## config.mk

```make
export PLATFORM = ihp-sg13g2
export DESIGN_NAME = conway_stream_engine
export DESIGN_NICKNAME = d
export VERILOG_FILES = /design/src/rtl/conway_stream_engine.sv
export SDC_FILE = /design/constraint.sdc
export NUM_CORES = 1
export LEC_CHECK = 0
export ABC_CLOCK_PERIOD_IN_PS = 5380
export BUFFER_PORTS_ARGS = -buffer_cell sg13g2_buf_2
export CAP_MARGIN = 30
export CORE_AREA = 18 18 208 211
export DETAILED_ROUTE_END_ITERATION = 7
export DIE_AREA = 0 0 226 229
export GPL_ROUTABILITY_DRIVEN = 0
export MAX_ROUTING_LAYER = Metal4
export PLACE_DENSITY = 0.66
export RECOVER_POWER = 100
export SLEW_MARGIN = 20
export SYNTH_ARGS = -nofsm -noshare
export SYNTH_HDL_FRONTEND = slang
export SYNTH_SLANG_ARGS = --single-unit
```

## constraint.sdc

```tcl
create_clock -name clk -period 5.38 [get_ports clk]
set_clock_uncertainty 0.2 [all_clocks]
set_input_delay 0.269 -clock clk [delete_from_list [all_inputs] [get_ports clk]]
set_output_delay 0.269 -clock clk [all_outputs]
set_load 0.05 [all_outputs]
```

## src/rtl/conway_stream_engine.sv

```systemverilog
// rtl/conway_stream_engine.sv - streaming next-generation engine for Conway-style cellular automata
//
// Consumes one cell per accepted input beat in raster order and emits the next
// generation in the same order. Two 1-bit line buffers plus a 3x3 shift window
// form the neighbourhood. The birth/survive rule masks are latched at frame start.
//
// Ports:
//   clk, reset                 single clock, synchronous active-high reset
//   birth_mask, survive_mask   rule masks indexed by live-neighbour count
//   s_valid/s_ready/s_data     input cell stream
//   m_valid/m_ready/m_data     output cell stream
//   m_first, m_last            qualify output cells (0,0) and (H-1,W-1)
//   frame_done                 pulse on the cycle m_last is accepted
//   busy                       first accepted input until frame_done
//   population                 live cells of the last completed frame
//                              (present only when POPULATION_COUNT_EN is defined)
module conway_stream_engine #(
  parameter int WIDTH_PIXELS  = 64,
  parameter int HEIGHT_PIXELS = 48,
  parameter int COL_WIDTH     = $clog2(WIDTH_PIXELS),
  parameter int ROW_WIDTH     = $clog2(HEIGHT_PIXELS)
) (
  input  logic       clk,
  input  logic       reset,
  input  logic [8:0] birth_mask,
  input  logic [8:0] survive_mask,
  input  logic       s_valid,
  output logic       s_ready,
  input  logic       s_data,
  output logic       m_valid,
  input  logic       m_ready,
  output logic       m_data,
  output logic       m_first,
  output logic       m_last,
  output logic       frame_done,
`ifdef POPULATION_COUNT_EN
  output logic [$clog2(WIDTH_PIXELS*HEIGHT_PIXELS+1)-1:0] population,
`endif
  output logic       busy
);

  typedef enum logic [1:0] {IDLE, FILL, RUN, FLUSH} state_t;

  localparam logic [COL_WIDTH-1:0] COL_LAST = COL_WIDTH'(WIDTH_PIXELS - 1);
  localparam logic [ROW_WIDTH-1:0] ROW_LAST = ROW_WIDTH'(HEIGHT_PIXELS - 1);

  state_t                 state_q, state_d;
  logic [COL_WIDTH-1:0]   in_col_q, in_col_d, out_col_q, out_col_d;
  logic [ROW_WIDTH-1:0]   in_row_q, in_row_d, out_row_q, out_row_d;
  logic [8:0]             birth_q, birth_d, survive_q, survive_d;
  logic [2:0]             win_l_q, win_l_d, win_c_q, win_c_d;
  logic                   m_valid_q, m_valid_d, m_data_q, m_data_d;
  logic                   m_first_q, m_first_d, m_last_q, m_last_d;
  logic                   busy_q, busy_d;

  logic lb0_mem [WIDTH_PIXELS];
  logic lb1_mem [WIDTH_PIXELS];

  logic       in_phase, out_free, advance, produce, s_in;
  logic       lb0_rd, lb1_rd;
  logic [2:0] new_col, row_mask, l_m, c_m, r_m;
  logic       left_ok, right_ok;
  logic [3:0] n_live;
  logic       next_cell;

  assign in_phase   = (state_q != FLUSH);
  assign out_free   = !m_valid_q || m_ready;
  assign s_ready    = !reset && in_phase && out_free;
  assign advance    = in_phase ? (s_valid && s_ready) : (out_free && !reset);
  assign produce    = advance && (state_q == RUN || state_q == FLUSH);
  // Flush ticks shift in dead cells so the last rows see a zero bottom edge.
  assign s_in       = in_phase && s_data;

  // Read-before-write: lb0 holds row r-1, lb1 holds row r-2 at this column.
  assign lb0_rd  = lb0_mem[in_col_q];
  assign lb1_rd  = lb1_mem[in_col_q];
  assign new_col = {s_in, lb0_rd, lb1_rd};  // bit0 = top, bit2 = bottom

  // Masking is keyed on the centre coordinates, which also hides the
  // previous row's cells that wrap into the window at column edges.
  assign row_mask = {out_row_q != ROW_LAST, 1'b1, out_row_q != '0};
  assign left_ok  = (out_col_q != '0);
  assign right_ok = (out_col_q != COL_LAST);
  assign l_m      = win_l_q & row_mask & {3{left_ok}};
  assign c_m      = win_c_q & row_mask;
  assign r_m      = new_col & row_mask & {3{right_ok}};

  assign n_live = 4'(l_m[0]) + 4'(l_m[1]) + 4'(l_m[2]) + 4'(c_m[0]) + 4'(c_m[2])
                + 4'(r_m[0]) + 4'(r_m[1]) + 4'(r_m[2]);
  assign next_cell = win_c_q[1] ? survive_q[n_live] : birth_q[n_live];

  assign m_valid    = m_valid_q;
  assign m_data     = m_data_q;
  assign m_first    = m_first_q;
  assign m_last     = m_last_q;
  assign busy       = busy_q;
  assign frame_done = !reset && m_valid_q && m_ready && m_last_q;

  always_comb begin
    state_d   = state_q;
    in_col_d  = in_col_q;
    in_row_d  = in_row_q;
    out_col_d = out_col_q;
    out_row_d = out_row_q;
    birth_d   = birth_q;
    survive_d = survive_q;
    win_l_d   = win_l_q;
    win_c_d   = win_c_q;
    m_valid_d = m_valid_q;
    m_data_d  = m_data_q;
    m_first_d = m_first_q;
    m_last_d  = m_last_q;
    busy_d    = busy_q;

    if (advance) begin
      win_l_d = win_c_q;
      win_c_d = new_col;
      if (in_col_q == COL_LAST) begin
        in_col_d = '0;
        if (in_phase) in_row_d = (in_row_q == ROW_LAST) ? '0 : in_row_q + 1'b1;
      end else begin
        in_col_d = in_col_q + 1'b1;
      end
    end

    if (produce) begin
      if (out_col_q == COL_LAST) begin
        out_col_d = '0;
        out_row_d = (out_row_q == ROW_LAST) ? '0 : out_row_q + 1'b1;
      end else begin
        out_col_d = out_col_q + 1'b1;
      end
    end

    unique case (state_q)
      IDLE: if (advance) begin
        state_d   = FILL;
        birth_d   = birth_mask;
        survive_d = survive_mask;
      end
      // Beat W (row 1, col 0) is the last one before outputs start.
      FILL: if (advance && in_row_q == ROW_WIDTH'(1) && in_col_q == '0) state_d = RUN;
      RUN:  if (advance && in_row_q == ROW_LAST && in_col_q == COL_LAST) state_d = FLUSH;
      FLUSH: if (advance && out_row_q == ROW_LAST && out_col_q == COL_LAST) begin
        state_d  = IDLE;
        in_col_d = '0;
        in_row_d = '0;
      end
      default: state_d = IDLE;
    endcase

    if (produce) begin
      m_valid_d = 1'b1;
      m_data_d  = next_cell;
      m_first_d = (out_row_q == '0) && (out_col_q == '0);
      m_last_d  = (out_row_q == ROW_LAST) && (out_col_q == COL_LAST);
    end else if (m_ready) begin
      m_valid_d = 1'b0;
    end

    if (state_q == IDLE && advance) busy_d = 1'b1;
    else if (frame_done)            busy_d = 1'b0;
  end

  always_ff @(posedge clk) begin
    if (reset) begin
      state_q   <= IDLE;
      in_col_q  <= '0;
      in_row_q  <= '0;
      out_col_q <= '0;
      out_row_q <= '0;
      birth_q   <= '0;
      survive_q <= '0;
      win_l_q   <= '0;
      win_c_q   <= '0;
      m_valid_q <= 1'b0;
      m_data_q  <= 1'b0;
      m_first_q <= 1'b0;
      m_last_q  <= 1'b0;
      busy_q    <= 1'b0;
    end else begin
      state_q   <= state_d;
      in_col_q  <= in_col_d;
      in_row_q  <= in_row_d;
      out_col_q <= out_col_d;
      out_row_q <= out_row_d;
      birth_q   <= birth_d;
      survive_q <= survive_d;
      win_l_q   <= win_l_d;
      win_c_q   <= win_c_d;
      m_valid_q <= m_valid_d;
      m_data_q  <= m_data_d;
      m_first_q <= m_first_d;
      m_last_q  <= m_last_d;
      busy_q    <= busy_d;
    end
  end

  // Line buffers are deliberately left unreset; edge masking hides stale cells.
  always_ff @(posedge clk) begin
    if (advance) begin
      lb0_mem[in_col_q] <= s_in;
      lb1_mem[in_col_q] <= lb0_rd;
    end
  end

`ifdef POPULATION_COUNT_EN
  localparam int POP_WIDTH = $clog2(WIDTH_PIXELS*HEIGHT_PIXELS+1);

  logic [POP_WIDTH-1:0] pop_acc_q, pop_acc_d, population_q, population_d;

  assign population = population_q;

  always_comb begin
    pop_acc_d    = pop_acc_q;
    population_d = population_q;
    if (m_valid_q && m_ready) begin
      if (m_last_q) begin
        population_d = pop_acc_q + POP_WIDTH'(m_data_q);
        pop_acc_d    = '0;
      end else begin
        pop_acc_d = pop_acc_q + POP_WIDTH'(m_data_q);
      end
    end
  end

  always_ff @(posedge clk) begin
    if (reset) begin
      pop_acc_q    <= '0;
      population_q <= '0;
    end else begin
      pop_acc_q    <= pop_acc_d;
      population_q <= population_d;
    end
  end
`endif

endmodule

```

* Yosys cells after proc, flatten, opt, wreduce, memory -nomap -nowiden
Memory sizes are Yosys's and may differ from the RTL's. A register that Yosys moved wholly into a read port is not among the register bits.
Cells that the tools add are included.
** Word-level totals
- Bits in registers :: 55
- Bits in latches :: 0
- Bits in writable memories :: 128
- ROM bits :: 0
- Input bits :: 23
- Logic and storage cells :: 112
- Memories kept :: 2
** Memories
- lb0_mem :: words 64, width 1, rd ports 1, clocked after Yosys merged registers in 1, wr ports 1, RTL line 56 : logic lb0_mem [WIDTH_PIXELS];
- lb1_mem :: words 64, width 1, rd ports 1, clocked after Yosys merged registers in 1, wr ports 1, RTL line 57 : logic lb1_mem [WIDTH_PIXELS];
** Cells by class
- $add $sub $neg :: 11
- Multiply operators :: 0
- Divide/modulo/power cells :: 0
- Order comparisons :: 1
- Equality and inequality tests :: 15
- Shifts and indexed selects :: 0
- Mux-type cells :: 31
- Bitwise operators :: 5
- Reduce and logical (&&, ||, !) cells :: 33
** Operator list (number)
- $mux 6 :: 14
- $add 6x1->6 const B :: 4
- $eq 6x6->1 const B :: 4
- $logic_and 1x1->1 :: 18
- $logic_not 6->1 :: 3
- $add 4x1->4 :: 4
- $and 3x3->3 :: 5
- $ne 6x6->1 const B :: 2
- $reduce_bool 6->1 :: 2
- $mux 1 :: 10
- $bmux 1 s4 :: 2
- $mux 2 :: 4
- $pmux 2 s4 :: 1
- $eq 6x1->1 const B :: 1
- $ne 2x2->1 const B :: 3
- $lt 4x5->1 const B :: 1
- $add 3x1->4 :: 1
- $eq 2x2->1 const B :: 2
- $ne 2x1->1 const B :: 2
- $reduce_and 2->1 :: 2
- $reduce_and 4->1 :: 1
- $reduce_bool 2->1 :: 2
- $add 2x1->3 :: 1
- $add 1x1->2 :: 1
- 4 further kinds :: 6

* Depth between registers and ports, before layout
Gate-level depths: netlist of the first run.
- Word-level depth :: 13
- Gate-level depth with buffers :: 18
- Gate-level depth less buffers :: 13

* Worst setup path before layout of the first run
OpenSTA, ideal clock, no wires.
- Path type :: register to register
- From :: register, netlist name in_col_q[0]
- To :: register m_data_q (netlist: m_data)
- Data arrival time :: 2245 ps
- Slack :: 2797 ps
- Stages on the path, launching flop included :: 17
- Buffers on the path :: 4
- Period minus slack after synthesis :: 2583 ps
- Path through :: dfrbpq_1 buf_16 buf_16 mux4_1 mux2_1 a221oi_1 and3_1 buf_2 a21oi_2 a21o_1 a221oi_1 xnor2_1 buf_4 mux2_2 a221oi_1 a21oi_1 a221oi_1
** RTL lines
- to (signal assigned) :: RTL line 192 : m_data_q <= m_data_d;
- to (decl) :: RTL line 52 : logic m_valid_q, m_valid_d, m_data_q, m_data_d;

==> flow_summary.ini, run 1 <==
[power]
report.power.total_w = 0.003438
p_per_area_nw_per_um2 = 165.2
ir_drop_mv = 3.785
cellLeakagePower_nw = 1057

[timing]
rsz0062_at_grt = false
setup_tns_ns = 0
drv_fanout = 1
fmax_mhz = 289.2
fin_crit_sh_pct = 64.27
setup_viol = 0
slew_violations = 0
slew_headroom_pct = 51.37
setup_slack_ns = 1.922
worst_pin_slew_ns = 1.219
final_hold_viol_count = 0
min_period_ns = 3.458

[placed_design]
dp_hpwl_mm = 23.40
port_buffers = 29
placedCellCount = 1143
post-place-ws_ns = 2.003

[synthesis]
ys_seq_area_share_pct = 50.36
synth_compound_area_share_pct = 8.200
synth.area.top_cells = dfrbpq_1 50%, mux2_1 17%, nand2_1 5.2%
ys_ff_latch = 183
yosysTopAreaCellShare_pct = 50.36
netlist_area_um2 = 17800
synth_comb_area_leader = multiplexers
syn_area_per_cell_um2 = 18.82
synth_xor_area_share_pct = 2.038
synthMuxAreaShare_pct = 18.13
synthCells = 946
synth-simple-area-share_pct = 15.20
yosysTopAreaCell = dfrbpq_1
yosys_warnings = 1
synth_cell_types = 40
synth_flop_cell = dfrbpq_1

[die]
start_util_pct = 49.68
die_x_um = 226
nWellTaps = 0
fp.coreArea_um2 = 35830
rows = 50
ios = 30
die_area_um2 = 51750
die_y_um = 229

[routing]
drtPass1Iterations = 4
ant_nets = 0
drc = 0
vias = 7076
first_iter_violations = 294
drt-total-wl_mm = 31.72
post_drt_via_cell_ratio = 5.795
wire_per_inst_um = 25.97

[hold_path]
holdPathEnd = m_valid$_SDFFE_PP0P_
hp-start = s_valid
worstHoldPathCells = 3
hp-class = primary input to flip-flop

[setup_path]
critPathRequiredTime_ns = 5.42
ff2ff_setup_slack_ns = 1.92
r2r_cells = 16
cp-end-kind = flip-flop
rr_endpoint = m_data$_SDFFE_PP0P_
r2r-start = in_col_q[0]$_SDFF_PP0_
startpoint_type = flip-flop
path_max_fanout = 8
worstPathArrival_ns = 3.49
worstSetupPathType = flip-flop to flip-flop

[flow_run]
cap_viol_max_count = 0

[clocking]
hold_buffers = 20
worstSkewPairLatency_ns = 0.37
htreeDepth = 5
cts_post_setup_buffers_inserted = 0
clkTransAtPathRegs_ns = 0.03
clockBufferDepth = 3
clockRootBuffer = buf_8
numCtsBuffers = 49
tritoncts = done
cts-resized-gates = 0
cts_sinks = 183

[global_routing]
grt_pass1_vias = 7760
antenna_found_initial = 0
grt_use_metal3_pct = 14.49
grt.metal2_usage_pct = 19.36
grt_use_metal4_pct = 0.2407
grt_pass1_wl_mm = 50.41
overflow = 0
grt_busiest_layer = Metal2
grt_max_degree = 17
grt.total_usage_pct = 11.65

[final_layout]
fillCellCount = 1878
diodes = 0
fin_cells = 1221
area_delta_synth_final_pct = 16.88
drive_above_1_share_pct = 7.043
finish.net_count = 1237

[outcome]
status = complete, but fails checks
violations = fanout limit
==> how the worst max path moves through the flow <==
stage	slack, ns	start	end	cells past startpoint
2_1_floorplan	2.80	in_col_q[0]$_SDFF_PP0_	m_data$_SDFFE_PP0P_	16
6_report	1.92	in_col_q[0]$_SDFF_PP0_	m_data$_SDFFE_PP0P_	16
4_1_cts	1.99	in_col_q[0]$_SDFF_PP0_	m_data$_SDFFE_PP0P_	16
5_1_grt	1.72	in_col_q[0]$_SDFF_PP0_	m_data$_SDFFE_PP0P_	16
3_3_place_gp	2.11	in_col_q[0]$_SDFF_PP0_	m_data$_SDFFE_PP0P_	17
3_5_place_dp	2.00	in_col_q[0]$_SDFF_PP0_	m_data$_SDFFE_PP0P_	16
==> state kept, by name, indices dropped and copies added (netlist names), 2 cells and up <==
name and count:
in_col_q 6, survive_q 9, in_row_q 6, lb1_mem 64, state_q 2, out_col_q 6
birth_q 9, win_c_q 3, out_row_q 6, win_l_q 3, lb0_mem 64
==> metal layers <==
layer   part of all wire [%]  wire length [µm]
Metal4                   2.8               890
Metal5                     0                 0
Metal3                    48             15150
Metal2                    49             15670
==> report_power, final <==
group / switching, W / internal, W / total [W]
clock: 0.000435 / 0.000887 / 0.00132
sequential: 0.0000142 / 0.00188 / 0.00190
combinational: 0.000131 / 0.0000889 / 0.000220
total: 0.000580 / 0.00286 / 0.00344
==> logic make-up after synthesis <==
family	count (synthesis)
mux	171
simple gates	316
buf+inv	107
compound gates	143
xor+xnor	25
other cells	1
flops	183
==> per-stage QoR <==
step / cell area (µm²) / hold WS, ns / util, %
after global placement: 18950 / 0.09054 / 52.89
after detailed placement: 18950 / 0.1002 / 52.89
after global routing: 20810 / 0.04348 / 58.07
after floorplan: 19120 / 0.07546 / -
after CTS: 20830 / 0.01995 / 58.13
final: 20810 / 0.04595 / 58.07
==> critical path, cell delays in order (launching register included) <==
cell and delay, ns:
dfrbpq_1 0.19, buf_1 0.16, buf_1 0.25, buf_1 0.26, mux2_1 0.21, a22oi_1 0.10, nand2_1 0.07, o21ai_1 0.13
and4_1 0.27, nand2_1 0.19, a221oi_1 0.20, xnor2_1 0.33, buf_1 0.22, mux2_2 0.22, nand2b_1 0.05, nand4_1 0.11
a221oi_1 0.14
==> cell usage in the layout, fill, tap and decap left out, drive strengths merged, types with 17 or more instances in the layout <==
cell type / synthesis / final
a221oi: 17 / 17
dlygate4sd3: 0 / 20
nand3: 25 / 25
o21ai: 39 / 39
nor2b: 20 / 20
a22oi: 24 / 24
nor2: 53 / 53
a21oi: 57 / 57
buf: 85 / 149
nand2: 129 / 129
nand2b: 24 / 24
and2: 17 / 17
dfrbpq: 183 / 183
xnor2: 19 / 19
inv: 22 / 31
mux2: 165 / 165
tiehi: 1 / 183
==> Yosys cell counts, drive strengths merged, types with 17 or more instances <==
library cell and count:
dfrbpq 183, nand2 129, a221oi 17, o21ai 39, a21oi 57, nor2 53, nand3 25, buf 85
mux2 165, nand2b 24, inv 22, and2 17, nor2b 20, a22oi 24, xnor2 19
==> area by class of cell <==
| class | instances | area, µm² | share of cell area, % |
|---|---|---|---|
| Timing Repair Buffer | 120 | 1090 | 5.241 |
| Clock buffer | 49 | 1504 | 7.229 |
| Tie cell | 183 | 1328 | 6.383 |
| Multi-Input combinational cell | 655 | 7747 | 37.23 |
| Inverter | 22 | 123.4 | 0.5930 |
| Sequential cell | 183 | 8965 | 43.09 |
| Clock inverter | 9 | 48.99 | 0.2354 |
No activity file was read; power rests on OpenSTA's default activity.
==> run 2, diff against run 1 <==
--- a/config.mk
+++ b/config.mk
@@ -5,7 +5,7 @@
 export SDC_FILE = /design/constraint.sdc
 export NUM_CORES = 1
 export LEC_CHECK = 0
-export ABC_CLOCK_PERIOD_IN_PS = 5380
+export ABC_CLOCK_PERIOD_IN_PS = 3610
 export BUFFER_PORTS_ARGS = -buffer_cell sg13g2_buf_2
 export CAP_MARGIN = 30
 export CORE_AREA = 18 18 208 211
==> constraint.sdc (replaced) <==
create_clock -name clk -period 3.61 [get_ports clk]
set_clock_uncertainty 0.2 [all_clocks]
set_input_delay 0.1805 -clock clk [delete_from_list [all_inputs] [get_ports clk]]
set_output_delay 0.1805 -clock clk [all_outputs]
set_load 0.05 [all_outputs]
==> run 2 against run 1 <==
The run still ends with fanout limit unresolved. Register-to-register slack worse by 1.6 ns. Power increased by 49%. Cell count grew 1.1%. Clock-buffer cell count unchanged.
==> flow_summary.ini, run 2 (synthesis results as in run 1) <==
[clocking]
cts_sinks = 183
numCtsBuffers = 49
worstSkewPairLatency_ns = 0.37
tritoncts = done
htreeDepth = 5
clockBufferDepth = 3
clockRootBuffer = buf_8
clkTransAtPathRegs_ns = 0.03

[timing]
min_period_ns = 3.336
rsz0062_at_grt = false
worst_pin_slew_ns = 0.7021
fin_crit_sh_pct = 92.41
setup_tns_ns = 0
slew_violations = 0
slew_headroom_pct = 72.00
setup_viol = 0
fmax_mhz = 299.8
final_hold_viol_count = 0
drv_fanout = 1

[die]
die_y_um = 229
fp.coreArea_um2 = 35830
ios = 30
die_area_um2 = 51750
nWellTaps = 0
start_util_pct = 49.68
die_x_um = 226
rows = 50

[hold_path]
hp-start = s_data
hp-class = primary input to flip-flop

[setup_path]
startpoint_type = flip-flop
critPathRequiredTime_ns = 3.65
slowest_delay_ns = 0.32
worstPathCellList = buf_4 -> buf_1 -> mux2_1 -> a221oi_1 -> a21oi_1 -> o21ai_1 -> and4_1 -> nand2_1 -> a221oi_1 -> xnor2_1 -> buf_1 -> mux2_1 -> a21o_1 -> a221oi_1 -> a221oi_1
startpoint = in_col_q[0]$_SDFF_PP0_
path_max_fanout = 8
crit_family = compound AO/OA/AOI/OAI gates
timing.critical_path.mode_cell = a221oi_1
ff2ff_setup_slack_ns = 0.27
r2r-start = in_col_q[0]$_SDFF_PP0_
slowest_stage = xnor2_1
worst-path-buf-inv = 3
worstPathArrival_ns = 3.38
worstSetupPathType = flip-flop to flip-flop
cp-end-kind = flip-flop

[final_layout]
area_delta_synth_final_pct = 17.91
drive_above_1_share_pct = 7.455
final_cell_mix = 183 x dfrbpq_1, 183 x tiehi, 162 x mux2_1
fin_cells = 1234
finish.net_count = 1250
reg_top3 = lb0_mem: 64 flops, lb1_mem: 64 flops
diodes = 0

[routing]
first_iter_violations = 339
drt-total-wl_mm = 31.85
drc = 0
wire_per_inst_um = 25.81
vias = 7135
drtPass1Iterations = 5
ant_nets = 0
post_drt_via_cell_ratio = 5.782

[placed_design]
port_buffers = 29
placedCellCount = 1149
dp_hpwl_mm = 23.77

[flow_run]
cap_viol_max_count = 0

[outcome]
violations = fanout limit
status = complete, but fails checks

[global_routing]
overflow = 0
grt.total_usage_pct = 11.70
grt_pass1_wl_mm = 50.55
antenna_found_initial = 0
grt_max_degree = 17
grt_pass1_vias = 7774

[power]
cellLeakagePower_nw = 1042
ir_drop_mv = 4.272
p_per_area_nw_per_um2 = 243.9
-- run 2: changes by cell type in the layout (fill, tap and decap cells not counted), sizes merged --
cell | previous run | this run
dlygate4sd3 | 20 | 27
buf | 149 | 155
-- run 2: repair_timing --
action,in CTS,in global routing
setup buffers,0,0
hold endpoints to repair,35,0
resized for setup,0,0
hold buffers,27,0
-- run 2: layer usage --
metal	vias to the layer above	wire, µm	track usage (%)
Metal5	-	0	-
Metal4	0	768	0
Metal3	120	14720	13.98
Metal2	3209	16360	20.43
Metal1	3806	-	-
-- run 2: per-stage QoR --
stage / worst slack, ns / util, % / hold WS [ns] / total power, W / instance area, µm²
final: 0.2739 / 58.58 / 0.02594 / 0.005121 / 20990
after global routing: 0.08809 / 58.58 / 0.02194 / 0.005268 / 20990
after detailed placement: 0.3498 / 53.06 / 0.09319 / 0.003150 / 19010
after global placement: 0.4384 / 53.06 / 0.09031 / 0.003148 / 19010
after CTS: 0.3410 / 58.63 / 0.008029 / 0.005138 / 21010
after floorplan: 1.027 / - / 0.07546 / 0.003090 / 19120
-- run 2: report_power, final --
| group | internal (W) | switching, W |
|---|---|---|
| logic | 0.000136 | 0.000190 |
| clock network | 0.00132 | 0.000648 |
| registers | 0.00280 | 0.0000208 |
| total | 0.00426 | 0.000859 |
-- run 2: final timing paths --
check                              endpoint  cells past startpoint
setup / recovery        m_data$_SDFFE_PP0P_                     15
hold / removal         lb0_mem[1]$_DFFE_PP_                      4
setup reg to reg        m_data$_SDFFE_PP0P_                     15
hold reg to reg   survive_q[6]$_SDFFE_PP0P_                      2
-- run 2: tightest hold or removal path: stages --
cell and delay (ns):
buf_2 0.06, inv_1 0.03, a21oi_1 0.14, mux2_1 0.15
-- run 2: layout make-up --
type                            instances  area, µm²
Multi-Input combinational cell        655       7753
Clock inverter                          9      48.99
Tie cell                              183       1328
Timing Repair Buffer                  133       1268
Sequential cell                       183       8965
Inverter                               22      123.4
Fill cell                            1887      14840
Clock buffer                           49       1504
==> run 3, diff against run 2 <==
--- a/config.mk
+++ b/config.mk
@@ -5,7 +5,7 @@
 export SDC_FILE = /design/constraint.sdc
 export NUM_CORES = 1
 export LEC_CHECK = 0
-export ABC_CLOCK_PERIOD_IN_PS = 3610
+export ABC_CLOCK_PERIOD_IN_PS = 3310
 export BUFFER_PORTS_ARGS = -buffer_cell sg13g2_buf_2
 export CAP_MARGIN = 30
 export CORE_AREA = 18 18 208 211
==> constraint.sdc (replaced) <==
create_clock -name clk -period 3.31 [get_ports clk]
set_clock_uncertainty 0.2 [all_clocks]
set_input_delay 0.1655 -clock clk [delete_from_list [all_inputs] [get_ports clk]]
set_output_delay 0.1655 -clock clk [all_outputs]
set_load 0.05 [all_outputs]
==> run 3 against run 2 <==
Power grew 9.1%. The run still ends with fanout limit unresolved. First-iteration DRC count grew 20%. Die area is the same. Final area grew 0.35%. Critical path type unchanged. Clock power grew 9%.
==> flow_summary.ini, run 3 (synthesis results as in run 1) <==
[clocking]
htreeDepth = 5
cts_sinks = 183
clkTransAtPathRegs_ns = 0.03
worstSkewPairLatency_ns = 0.39
cts-resized-gates = 0
numCtsBuffers = 49
tritoncts = done
clockRootBuffer = buf_8
clockBufferDepth = 3

[flow_run]
cap_viol_max_count = 0

[die]
rows = 50
nWellTaps = 0
die_y_um = 229
die_area_um2 = 51750
ios = 30
start_util_pct = 49.68
fp.coreArea_um2 = 35830
die_x_um = 226

[setup_path]
startpoint_type = flip-flop
ff2ff_setup_slack_ns = 0.27
path_max_fanout = 8
r2r_cells = 16
worstPathArrival_ns = 3.07
crit_family = compound AO/OA/AOI/OAI gates
timing.critical_path.mode_cell = a221oi_1
slowest_stage = and4_1
critPathRequiredTime_ns = 3.34
slowest_delay_ns = 0.27
worst-path-buf-inv = 4
r2r-start = in_col_q[0]$_SDFF_PP0_
cp-end-kind = flip-flop
worstSetupPathType = flip-flop to flip-flop
worstPathCellList = buf_8 -> buf_2 -> buf_1 -> nor2b_2 -> a221oi_1 -> a21oi_1 -> o21ai_1 -> and4_1 -> nand2_1 -> a221oi_1 -> xnor2_1 -> buf_8 -> mux2_2 -> a221oi_1 -> a21oi_1 -> a221oi_1
rr_endpoint = m_data$_SDFFE_PP0P_

[timing]
setup_tns_ns = 0
min_period_ns = 3.037
fin_crit_sh_pct = 91.76
setup_slack_ns = 0.2728
final_hold_viol_count = 0
worst_pin_slew_ns = 0.7778
drv_fanout = 1
fmax_mhz = 329.2
slew_violations = 0
rsz0062_at_grt = false
slew_headroom_pct = 68.98
setup_viol = 0

[routing]
ant_nets = 0
wire_per_inst_um = 26.36
drt-total-wl_mm = 32.66
post_drt_via_cell_ratio = 5.866
first_iter_violations = 408
drc = 0
drtPass1Iterations = 5
vias = 7268

[global_routing]
grt_use_metal3_pct = 14.51
grt_busiest_layer = Metal2
grt_use_metal4_pct = 0.08596
grt_max_degree = 17
grt_pass1_wl_mm = 51.16
grt.total_usage_pct = 11.85
antenna_found_initial = 0
grt_pass1_vias = 7830
grt.metal2_usage_pct = 20.15
overflow = 0

[hold_path]
worstHoldPathCells = 2
holdPathEnd = birth_q[1]$_SDFFE_PP0P_
hp-class = flip-flop to flip-flop
hp-start = birth_q[1]$_SDFFE_PP0P_

[placed_design]
port_buffers = 29
post-place-ws_ns = 0.2419
placedCellCount = 1152
dp_hpwl_mm = 24.13

[final_layout]
area_delta_synth_final_pct = 18.31
diodes = 0
finish.net_count = 1255
reg_top3 = lb0_mem: 64 flops, lb1_mem: 64 flops
drive_above_1_share_pct = 7.748
final_cell_mix = 183 x dfrbpq_1, 183 x tiehi, 162 x mux2_1
fin_cells = 1239
fillCellCount = 1822

[outcome]
violations = fanout limit
status = complete, but fails checks

[power]
p_per_area_nw_per_um2 = 265.2
report.power.total_w = 0.005585
cellLeakagePower_nw = 1056
ir_drop_mv = 3.968
run 3: changes by cell type in the layout (fill, tap and decap cells not counted), sizes merged:
cell and delta:
dlygate4sd3 +1, buf +4
run 3: layer usage:
metal / vias up / wire length, µm
Metal4: 0 / 956
Metal5: - / 0
Metal1: 3819 / -
Metal3: 147 / 15390
Metal2: 3302 / 16310
run 3: area by class of cell:
class / instances / area [µm²] / area share (%)
inverters: 22 / 123.4 / 0.5858
flip-flops and latches: 183 / 8965 / 42.56
clock inverters: 9 / 48.99 / 0.2326
tie cells: 183 / 1328 / 6.305
repair buffers: 138 / 1357 / 6.443
clock buffers: 49 / 1504 / 7.141
multi-input cells: 655 / 7737 / 36.73
run 3: what timing repair did:
item | in CTS | in global routing
hold buffers | 28 | 0
setup buffers | 0 | 1
setup endpoints to repair | 0 | 1
endpoints found under the hold margin | 33 | 0
run 3: worst max-delay path by stage:
stage | from | endpoint | slack [ns] | cells after the start
3_3_place_gp | in_col_q[0]$_SDFF_PP0_ | m_data$_SDFFE_PP0P_ | 0.28 | 15
4_1_cts | in_col_q[0]$_SDFF_PP0_ | m_data$_SDFFE_PP0P_ | 0.19 | 15
6_report | in_col_q[0]$_SDFF_PP0_ | m_data$_SDFFE_PP0P_ | 0.27 | 16
3_5_place_dp | in_col_q[0]$_SDFF_PP0_ | m_data$_SDFFE_PP0P_ | 0.24 | 15
5_1_grt | in_col_q[0]$_SDFF_PP0_ | m_data$_SDFFE_PP0P_ | 0.12 | 16
2_1_floorplan | in_col_q[0]$_SDFF_PP0_ | m_data$_SDFFE_PP0P_ | 0.73 | 16
run 3: through the flow:
step	cell area, µm²	utilization [%]	hold slack [ns]
finish	21060	58.78	0.09995
global route	21060	58.78	0.1134
CTS	21080	58.82	0.1011
detailed placement	19070	53.21	0.09051
global placement	19070	53.21	0.08952
floorplan	19120	-	0.07126
run 3: worst min-delay path, cell delays in order, from the launching register on:
cell and delay, ns:
dfrbpq_1 0.18, nand2_1 0.04, a21oi_1 0.05
run 3: power by group:
group,internal [W],switching [W]
Sequential,0.00306,0.0000222
Clock,0.00144,0.000696
Combinational,0.000156,0.000210
Total,0.00466,0.000928
